**src/rtl/div_result_collector.sv**
```systemverilog
// Output stage of the 4-bit non-restoring divider: applies the final remainder
// correction, flags divide-by-zero, and buffers results in a small FIFO.
module div_result_collector #(
  parameter int QW    = 4,
  parameter int DEPTH = 4,
  parameter int CW    = 8
) (
  input  logic                       clk,
  input  logic                       rst,
  input  logic                       in_valid,
  output logic                       in_ready,
  input  logic [QW-1:0]              in_q,
  input  logic [QW:0]                in_r,
  input  logic [QW-1:0]              in_divisor,
  input  logic [QW-1:0]              in_dividend,
  output logic                       out_valid,
  input  logic                       out_ready,
  output logic [QW-1:0]              out_q,
  output logic [QW-1:0]              out_rem,
  output logic                       out_dbz,
  output logic [$clog2(DEPTH):0]     level,
  output logic                       ovf,
  output logic [CW-1:0]              drop_cnt,
  input  logic                       clr_ovf
);

  localparam int PW = $clog2(DEPTH);
  localparam int LW = PW + 1;
  localparam int EW = 2 * QW + 1;

  // Handshake: a transfer happens on a rising edge where valid && ready are
  // both high; valid never waits on ready, and ready depends only on state.

  logic [EW-1:0] mem [DEPTH];
  logic [PW-1:0] wr_ptr, rd_ptr, rd_next;
  logic [LW-1:0] level_next;
  logic [EW-1:0] head_r;
  logic [EW-1:0] corr_entry;
  logic [QW:0]   corr_sum;
  logic          push, pop, drop;

  // Final non-restoring step: a negative partial remainder gets the divisor added back.
  always_comb begin
    corr_sum   = in_r + {1'b0, in_divisor};
    corr_entry = {1'b0, in_q, in_r[QW-1:0]};
    if (in_divisor == '0) begin
      corr_entry = {1'b1, {QW{1'b1}}, in_dividend};
    end else if (in_r[QW]) begin
      corr_entry = {1'b0, in_q, corr_sum[QW-1:0]};
    end
  end

  assign in_ready  = (level != LW'(DEPTH));
  assign out_valid = (level != '0);
  assign push      = in_valid && in_ready;
  assign pop       = out_valid && out_ready;
  assign drop      = in_valid && !in_ready;
  assign rd_next   = pop ? rd_ptr + PW'(1) : rd_ptr;

  always_comb begin
    level_next = level;
    case ({push, pop})
      2'b10:   level_next = level + LW'(1);
      2'b01:   level_next = level - LW'(1);
      default: level_next = level;
    endcase
  end

  always_ff @(posedge clk) begin
    if (push) begin
      mem[wr_ptr] <= corr_entry;
    end
  end

  always_ff @(posedge clk or posedge rst) begin
    if (rst) begin
      wr_ptr <= '0;
      rd_ptr <= '0;
      level  <= '0;
    end else begin
      if (push) begin
        wr_ptr <= wr_ptr + PW'(1);
      end
      rd_ptr <= rd_next;
      level  <= level_next;
    end
  end

  // Head register: when the new head is the entry being written this edge,
  // take it from the correction logic since the memory is not yet updated.
  always_ff @(posedge clk or posedge rst) begin
    if (rst) begin
      head_r <= '0;
    end else if (level_next != '0) begin
      if (push && (wr_ptr == rd_next)) begin
        head_r <= corr_entry;
      end else begin
        head_r <= mem[rd_next];
      end
    end
  end

  assign out_dbz = head_r[EW-1];
  assign out_q   = head_r[2*QW-1:QW];
  assign out_rem = head_r[QW-1:0];

  always_ff @(posedge clk or posedge rst) begin
    if (rst) begin
      ovf      <= 1'b0;
      drop_cnt <= '0;
    end else if (clr_ovf) begin
      ovf      <= drop;
      drop_cnt <= drop ? CW'(1) : '0;
    end else if (drop) begin
      ovf <= 1'b1;
      if (drop_cnt != '1) begin
        drop_cnt <= drop_cnt + CW'(1);
      end
    end
  end

endmodule
```
**config.mk**
```make
export PLATFORM = asap7
export DESIGN_NAME = div_result_collector
export DESIGN_NICKNAME = d
export VERILOG_FILES = /design/src/rtl/div_result_collector.sv
export SDC_FILE = /design/constraint.sdc
export NUM_CORES = 1
export LEC_CHECK = 0
export BUFFER_PORTS_ARGS = -buffer_cell BUFx2_ASAP7_75t_R
export CORE_MARGIN = 3
export CORE_UTILIZATION = 51
export CORNER = TC
export CTS_CLUSTER_SIZE = 28
export DETAILED_ROUTE_END_ITERATION = 10
export PLACE_DENSITY = 0.75
export SETUP_SLACK_MARGIN = 2.0
export SLEW_MARGIN = 20
export SYNTH_ARGS = -nofsm -noshare
export SYNTH_HDL_FRONTEND = slang
export SYNTH_SLANG_ARGS = --single-unit
```
**constraint.sdc**
```tcl
# times in ps, capacitances in fF
create_clock -name clk -period 310 [get_ports clk]
set_input_delay 93 -clock clk [delete_from_list [all_inputs] [get_ports clk]]
set_output_delay 93 -clock clk [all_outputs]
set_load 5 [all_outputs]
```
==> results.md, run 1 <==
* Status: completed
* RSZ-0062 raised after global routing: yes
* Storage cell area at about 20 µm²
* Die height at between 15 and 20 µm
* Routability cong. at between 0.5 and 0.6
* Fill count at 492
* Slowest cell on crit path: DFFASRHQNx1
* XOR/XNOR Fraction of Synth Area at 0.03151
* Synth async-reset ratio at 0.4098
* Ranking of synthesized cells by area: DFFHQNx1 21%, DFFASRHQNx1 19%, NAND2x1 7.2%
* Max Cap Viol at 0
* Rel. slew slack at 0.7629
* Max FO, Critical Path at 6
* Req. time, crit path at around 220 ps
* Area share of fa/ha/maj cells after synthesis at 0.008021
* Class of the worst hold path: in -> reg
* Vias per inst at between 6 and 7
* Final wirelength at 1051 µm
* Antenna-violating nets left at 0
* R2R Setup Slk at between 6 and 7 ps
* Final Setup Violations at 0
* Area share of and/or/nand/nor cells after synthesis at 0.2283
* Worst Hold Depth at 2
* Total Routing Usage GR at 0.04787
* Inserted Diodes at 0
* Data arrival time of the worst path at between 200 and 250 ps
* Min-delay src: clr_ovf
* NumNets Final at 500
* Startpoint types: register
* Highest clock rate at about 3.2 GHz
* Dominant synthesized flop cell: DFFHQNx1
* Cts hold-fix bufs at 0
* First-pass GRT wire length at between 1500 and 2000 µm
* Worst Hold Path EP: drop_cnt[2]
* Layout area overhead at 22.43%
* Worst skew pair latency at roughly 62 ps
* Final min period at 309.0 ps
* Setup CP Type: reg -> out
* Flops & latches, synth at just over 60
* DR vias at 3,618
* Leak pwr at 0.05031 µW
* Mapped Cells at between 300 and 400
* Buffers on Ports at 44
* Htree depth at 3
* GRT overflow at 0
* Synthesized area at 50.90 µm²
* R2R cell count at 8
* Clk sink count at 61
* Count leader, synth: INVx1
* Die W at roughly 16 µm
* Share of layout cells above drive strength 1 at 0.4324
* Finished Core Util at 0.6452
* CP Cell Sequence: BUFx3 -> AND3x4 -> INVx6 -> BUFx12f
* Worst-Margin Slew at between 70 and 80 ps
* Setup Skew at 5.940 ps
* I/O Pins at 45
* TritonCTS clock tree: done
* Complex-gate fraction of the synthesized area at 0.2495
* Hpwl dp at between 700 and 800 µm
* Avg Cell Area, Syn at 0.1365 µm²
* Drt wl/cell at approximately 1.9 µm
* Max stage delay on crit path at ~70 ps
* Largest net degree at the start of global routing at 26
* Final Hold Fails at 0
* Final worst setup slack at approximately 1.0 ps
* Setup crit end kind: output pin
* Largest family of logic cells by synthesized area: compound AO/OA/AOI/OAI gates
* Period Utilization, post-route at 0.9966
* Initial Util at 0.5270
* Post-synth top cells: 46 x INVx1, 42 x NAND2x1, 36 x DFFHQNx1, 35 x OA21x2, 25 x DFFASRHQNx1
* Cell family with most CP delay: flip-flops
* Worst r2r dst: head_r[6]
* Post-synth top area share at 0.2062
* Final Power at 1528 µW
* YS warnings at 1
* TritonCTS Buffers at 9
* Core Rows at 36
* Yosys top cell by area: DFFHQNx1
* Post-Place Worst Slack at -59.21 ps
* Clk slew on worst S/H paths at around 31 ps
* Slew Viols, Final at 0
* Reg-to-reg critical path startpoint: level[0]
* Register area share after synthesis at 0.3924
* Drt initial violations at between 60 and 70
* Vias in the first global route at ~3,200
* Pwr Density at around 25,000 nW/µm²
* Netlist cell types at 39
* Peak VDD IR at roughly 0.0082 V
* Multi-input logic area at 26.61 µm²
* Clock tree buffer depth at 2
* Drt drc at 0
* Drt pass-1 iters at 4
* CTS root buf: BUFx2
* Die area at roughly 260 µm²
* Core box area at between 90 and 100 µm²
* CP bufs+invs at 3
## through the flow
stage / instance area (µm²) / setup TNS, ps / std cells / hold WS (ps)
final: 62.31 / 0 / 553 / 42.59
after CTS: 61.18 / -0.5324 / 545 / 40.06
after detailed placement: 58.29 / -337.0 / 524 / 63.96
after global placement: 58.29 / -287.6 / 524 / 63.06
after global routing: 62.31 / -11.76 / 553 / 37.97
after floorplan: 52.02 / -31.16 / 397 / 58.17
## worst max-delay path by stage
stage                     cells after the start   endpoint          start
after global placement                        9  head_r[3]  in_divisor[0]
after floorplan                               8  head_r[3]  in_divisor[0]
final                                         4  out_valid       level[0]
after CTS                                     4  out_valid       level[0]
after global routing                          4  out_valid       level[0]
after detailed placement                      9  head_r[3]  in_divisor[0]
## where the power goes
part	total, µW	internal [µW]	switching (µW)
registers	469	391	77.6
clock network	188	104	83.8
logic	871	466	405
total	1530	961	567
## flip-flops by register name, indices dropped and copies added (netlist names)
register  flops
mem          36
wr_ptr        2
rd_ptr        2
ovf           1
drop_cnt      8
level         3
head_r        9
## layout make-up
class,instances,area share
well taps,72,0.03369
clock inverters,1,0.001170
tie cells,25,0.01755
multi-input cells,242,0.4270
flip-flops and latches,61,0.3205
repair buffers,88,0.1345
clock buffers,15,0.02901
inverters,49,0.03650
## routing by layer
metal | global-route usage | up-vias | wire [µm] | part of all wire
M7 | 0 | - | 0 | 0
M6 | 0 | 0 | 0 | 0
M5 | 0.01919 | 0 | 36 | 0.034
M4 | 0.01635 | 32 | 116 | 0.11
M3 | 0.08671 | 197 | 467 | 0.44
M2 | 0.1114 | 1949 | 429 | 0.41
M1 | - | 1440 | - | -
## layout by cell type, fill, tap and decap left out, drive strengths merged
cell type,netlist,final
AND2,12,12
AO21,16,16
DFFHQN,36,36
NAND2,43,43
NOR2,10,10
OA221,1,1
OA21,35,35
OR3,19,19
OR2,14,14
OAI21,22,23
OA222,7,7
INV,49,50
AND4,6,6
AOI211,1,1
OR5,2,2
FA,2,2
AOI21,4,4
OA31,1,1
AO221,1,1
NOR3,1,1
AO31,9,9
OR4,6,6
OA211,4,4
AND5,1,1
DFFASRHQN,25,25
XNOR2,8,8
TIEHI,1,25
AO32,1,1
AND3,13,13
BUF,21,103
XOR2,2,2
## logic make-up after synthesis
group,Yosys count
other,1
buffers and inverters,70
adders and majority gates,2
DFF,61
and+or+nand+nor,127
xor gates and xnor gates,10
AOI/OAI and AO/OA,102
## repair_timing
action                                  in CTS  in global routing
resized for setup                           15                  9
pin swaps                                    1                  4
cloned                                       0                  1
endpoints found under the setup margin       2                 14
setup buffers                                5                  7
Power figures use the tool's default switching activity.
==> inputs of run 2 (changes only) <==
Settings changed: CORE_MARGIN 3 to 1, PLACE_DENSITY 0.75 to 0.73.
Clock period 310 ps to 300 ps, I/O delays scaled along.
==> run 2 against run 1 <==
- the run now ends with negative setup slack unresolved
- cell count rose by 2.5%
- non-clock buffer count rose by 14
- global-route usage rose by 3.7 points
- routed wire length fell by 5.3%
- sequential power rose by 3%
- clock power barely moved
- critical path depth rose by 4
- sequential share of layout area fell by 0.63 points
- cell area rose by 2.0%
- worst setup slack got worse by 10 ps
- register-to-register slack got worse by 16 ps
==> results.md, run 2 (synthesized netlist as in run 1, its figures left out) <==
* Status: finished, violations left
* Failing checks: negative setup slack
* Core box area at 96.58 µm²
* I/O Pins at 45
* Worst-Margin Slew at 83.99 ps
* M4 wire len at around 98 µm
* Cts hold-fix bufs at 0
* Buffers on Ports at 44
* Total Routing Usage GR at 0.08462
* Clk slew on worst S/H paths at between 30 and 40 ps
* Rel. slew slack at 0.7375
* Leak pwr at around 0.053 µW
* Design area at ~64 µm²
* Peak VDD IR at around 0.008 V
* Highest-count cells in the layout ignoring fill and taps: 47 x BUFx2, 45 x BUFx3, 43 x INVx1, 41 x NAND2x1, 36 x DFFHQNx1
* Antenna-violating nets left at 0
* Core Rows at 36
* Final wirelength at between 900 and 1000 µm
* Setup crit end kind: register
* Htree depth at 3
* Inserted Diodes at 0
* Most flops, register: mem
* Drt drc at 0
* Die area at between 100 and 150 µm²
* GRT overflow at 0
* Final Setup Violations at 9
* Drt wl/cell at 1.755 µm
* Final worst setup slack at -9.093 ps
* First-pass GRT wire length at 1622 µm
* Drt pass-1 iters at 3
* Routed M2 length at ~370 µm
* Die height at between 10 and 15 µm
* Post-Place Worst Slack at -66.56 ps
* DP Area at 58.74 µm²
* TritonCTS clock tree: done
* Highest clock rate at about 3.2 GHz
* Fill count at 475
* TritonCTS Buffers at 9
* Setup Skew at 6.181 ps
* Finished Core Util at 0.6582
* Class of the worst hold path: in -> reg
* Worst skew pair latency at about 64 ps
* Final Power at 1595 µW
* Final min period at about 310 ps
* Commonest non-fill, non-tap cell in the layout: BUFx2
* Data arrival time of the worst path at between 300 and 400 ps
* Initial Util at 0.5270
* Hold Slack at approximately 37 ps
* Die W at ~12 µm
* Layout area overhead at 24.89%
* Vias in the first global route at 3,484
* Slew Viols, Final at 0
* Req. time, crit path at ~340 ps
* Final Hold Fails at 0
* NumNets Final at 514
* Max FO, Critical Path at 5
* Period Utilization, post-route at 1.030
* DR vias at roughly 3,700
* Max Cap Viol at 0
* WL M3 at between 500 and 600 µm
* Routability cong. at 0.5718
* Vias per inst at 6.577
* Drt initial violations at 60
* Pwr Density at roughly 25,000 nW/µm²
* Startpoint types: register
* Clk sink count at 61
* Hpwl dp at 709.9 µm
* Setup CP Type: reg -> reg
* CTS root buf: BUFx2
* RSZ-0062 raised after global routing: yes
* Share of layout cells above drive strength 1 at 0.4545
* Clock tree buffer depth at 2
* Top flop regs: mem (36), head_r (9), drop_cnt (8)
* Max reg flops at 36
* Largest net degree at the start of global routing at 26
-- run 2: changes by cell type in the layout (fill, tap and decap cells not counted), sizes merged --
cell and change:
INV +2, BUF +12
-- run 2: critical path, stage by stage (launching register included) --
cell	delay, ps
DFFASRHQNx1	70
BUFx3	25
AND3x4	29
BUFx3	21
OR3x1	40
NAND2x2	24
BUFx6f	25
AO31x2	22
OA222x2	33
-- run 2: path summary, 6_finish.rpt --
path / from / to / slack [ps] / cells past startpoint
min in group asynchronous: rst / head_r[8] / 48 / 3
max in group asynchronous: rst / level[1] / 219 / 3
min reg2reg: drop_cnt[7] / drop_cnt[7] / 61 / 1
max reg2reg: level[0] / head_r[7] / -9 / 8
min: clr_ovf / drop_cnt[7] / 37 / 2
max: level[0] / head_r[7] / -9 / 8
-- run 2: per-layer routing --
metal,up-vias,track usage,part of all wire
M1,1468,-,-
M2,2033,0.1898,0.37
M3,204,0.1740,0.51
M4,24,0.02172,0.098
M5,0,0.02609,0.024
M6,0,0,0
M7,-,0,0
-- run 2: layout make-up --
| cell class | instances | area [µm²] | share of cell area |
|---|---|---|---|
| inverter | 49 | 2.347 | 0.03693 |
| sequential | 61 | 19.97 | 0.3142 |
| timing repair buffer | 102 | 9.667 | 0.1521 |
| tap | 72 | 2.100 | 0.03303 |
| clock inverter | 3 | 0.2770 | 0.004358 |
| clock buffer | 13 | 1.487 | 0.02339 |
| tie | 25 | 1.094 | 0.01720 |
| multi-input combinational | 242 | 26.62 | 0.4188 |
-- run 2: through the flow --
step | TNS, ps | cells
detailed placement | -471.2 | 529
floorplan | -75.76 | 397
global placement | -362.1 | 529
CTS | -15.69 | 552
global route | -130.8 | 567
finish | -51.98 | 567
-- run 2: timing repair --
action                                  4_1_cts  5_1_grt
pin swaps                                     6        6
resized for setup                            24       15
gates cloned                                  0        2
setup buffers                                 7       13
endpoints found under the setup margin        5       17
-- run 2: power breakdown --
part	leakage (µW)	internal, µW	switching, µW
Clock	0.00217	91.6	95.2
Sequential	0.0123	404	77.9
Combinational	0.0380	499	427
==> inputs of run 3 (changes only) <==
Settings changed: PLACE_DENSITY 0.73 to 0.75.
Clock period 300 ps to 253 ps, I/O delays scaled along.
==> run 3 against run 2 <==
- power increased by 29%
- sequential power increased by 21%
- non-clock buffer count increased by 50
- via count increased by 11%
- sequential share of layout area decreased by 3.5 points
- the flow still finishes with violations (negative setup slack)
- largest power group unchanged
- routed wire length increased by 22%
==> results.md, run 3 (synthesized netlist as in run 1, its figures left out) <==
* Status: finished, violations left
* Failing checks: negative setup slack
* Vias in the first global route at ~3,700
* Drt initial violations at 88
* Final Setup Violations at 65
* Highest-count cells in the layout ignoring fill and taps: 93 x BUFx3, 38 x INVx1, 36 x DFFHQNx1, 35 x OA21x2, 34 x BUFx6f
* GRT overflow at 0
* Clock tree buffer depth at 2
* Flop pwr share at 0.283
* Class of the worst hold path: in -> reg
* Htree depth at 3
* Max Cap Viol at 0
* Drt pass-1 iters at 4
* Share of layout cells above drive strength 1 at 0.5714
* Final Hold Fails at 0
* Max reg flops at 36
* WL M3 at about 640 µm
* Initial Util at 0.5270
* Hpwl dp at ~720 µm
* TritonCTS Buffers at 9
* Final min period at about 310 ps
* Final wirelength at approximately 1200 µm
* Storage cell area at roughly 20 µm²
* Portion of total power attributed to combinational logic at 0.620
* R2R cell count at 7
* R2R Setup Slk at -50 ps
* Vias per inst at roughly 6.7
* Crit path capture: out_valid
* Worst Setup SP: level[1]
* Core box area at 96.58 µm²
* Highest clock rate at ~3.3 GHz
* Final Power at 2055 µW
* Most flops, register: mem
* Core Rows at 36
* Largest net degree at the start of global routing at 26
* Die height at approximately 12 µm
* Setup CP Type: reg -> out
* Buffers on Ports at 44
* NumNets Final at roughly 570
* Drt wl/cell at just under 2 µm
* Clk slew on worst S/H paths at roughly 35 ps
* TritonCTS clock tree: done
* Drt drc at 0
* Switching Fraction at 0.3820
* I/O Pins at 45
* Rel. slew slack at 0.7426
* DR vias at between 4,000 and 5,000
* Slew Viols, Final at 0
* Die area at 143.8 µm²
* Inserted Diodes at 0
* M4 wire len at 134 µm
* Startpoint types: register
* Worst-Margin Slew at between 80 and 90 ps
* P_int at approximately 1300 µW
* Worst r2r dst: head_r[4]
* Layout area overhead at 40.36%
* Worst skew pair latency at roughly 63 ps
* Design area at between 70 and 80 µm²
* Total Routing Usage GR at 0.09527
* Clk sink count at between 60 and 70
* Setup Skew at approximately 7 ps
* Period Utilization, post-route at 1.215
* Antenna-violating nets left at 0
* Req. time, crit path at roughly 180 ps
* First-pass GRT wire length at 1814 µm
* RSZ-0062 raised after global routing: yes
* Fill count at about 430
* Data arrival time of the worst path at about 230 ps
* Setup crit end kind: output pin
* Pwr Density at around 29,000 nW/µm²
* Final worst setup slack at -54.43 ps
* Min-delay src: clr_ovf
* Peak VDD IR at roughly 0.011 V
* CTS root buf: BUFx2
* Max FO, Critical Path at 4
* Commonest non-fill, non-tap cell in the layout: BUFx3
* Leak pwr at slightly below 0.07 µW
* Clock Power Share at 0.097
* Routed M2 length at roughly 420 µm
* Top flop regs: mem (36), head_r (9), drop_cnt (8)
* Reg-to-reg critical path startpoint: level[1]
* DP Area at around 60 µm²
* Switching Power at 784.9 µW
* Routability cong. at ~0.52
* Multi-input logic area at roughly 29 µm²
* Die W at roughly 12 µm
* Cts hold-fix bufs at 0
==> run 3: cell count changes in the layout (fill, tap and decap cells not counted), moves of 3 or more <==
| cell | previous run | this run |
|---|---|---|
| BUFx12f | 1 | 4 |
| INVx2 | 2 | 5 |
| OR3x2 | 1 | 5 |
| NAND2x1 | 41 | 17 |
| INVx1 | 43 | 38 |
| BUFx6f | 19 | 34 |
| BUFx2 | 47 | 32 |
| OR3x1 | 18 | 14 |
| INVx4 | 1 | 4 |
| NAND2x2 | 2 | 27 |
| BUFx3 | 45 | 93 |
==> run 3: worst min path at each step <==
stage | endpoint | slack (ps) | cells after the start
2_1_floorplan | drop_cnt[7] | 58 | 1
5_1_grt | drop_cnt[7] | 20 | 2
4_1_cts | drop_cnt[7] | 22 | 2
3_5_place_dp | drop_cnt[7] | 62 | 1
3_3_place_gp | drop_cnt[7] | 62 | 1
6_report | drop_cnt[7] | 22 | 2
==> run 3: final cells by class <==
type	instances	share of cell area
Sequential cell	61	0.2796
Clock buffer	14	0.01939
Tie cell	25	0.01531
Multi-Input combinational cell	243	0.4000
Tap cell	72	0.02939
Timing Repair Buffer	152	0.2194
Inverter	49	0.03469
Clock inverter	2	0.002245
==> run 3: layer usage <==
metal | vias to the layer above | global-route usage
M7 | - | 0
M1 | 1571 | -
M2 | 2248 | 0.2198
M5 | 2 | 0.02189
M4 | 29 | 0.02335
M3 | 302 | 0.1973
M6 | 0 | 0
==> run 3: critical path, cell delays in order, from the launching register on <==
cell         delay (ps)
DFFASRHQNx1          69
BUFx3                25
AND3x4               31
INVx6                10
BUFx6f               17
BUFx6f               18
==> run 3: repair_timing <==
| action | in CTS | in global routing |
|---|---|---|
| cloned | 6 | 5 |
| pin swaps | 21 | 18 |
| setup buffers | 34 | 12 |
| gates resized for setup | 76 | 51 |
| endpoints found under the setup margin | 66 | 74 |
==> run 3: power groups by stage <==
stage	clock network, µW	logic [µW]	registers [µW]
3_3_place_gp	0	998	576
2_1_floorplan	0	884	570
5_1_grt	206	1310	589
4_1_cts	198	1180	566
6_report	199	1270	582
3_5_place_dp	0	1010	577
==> run 3: per-stage QoR <==
step	hold slack, ps	instances	worst slack, ps	util	TNS, ps
global route	20.04	618	-63.13	0.7397	-1707
CTS	22.07	602	-55.51	0.7047	-760.0
finish	21.98	618	-54.43	0.7397	-1327
global placement	61.86	546	-83.07	0.6261	-1293
floorplan	58.17	397	-64.21	-	-618.4
detailed placement	61.53	546	-87.07	0.6261	-1417
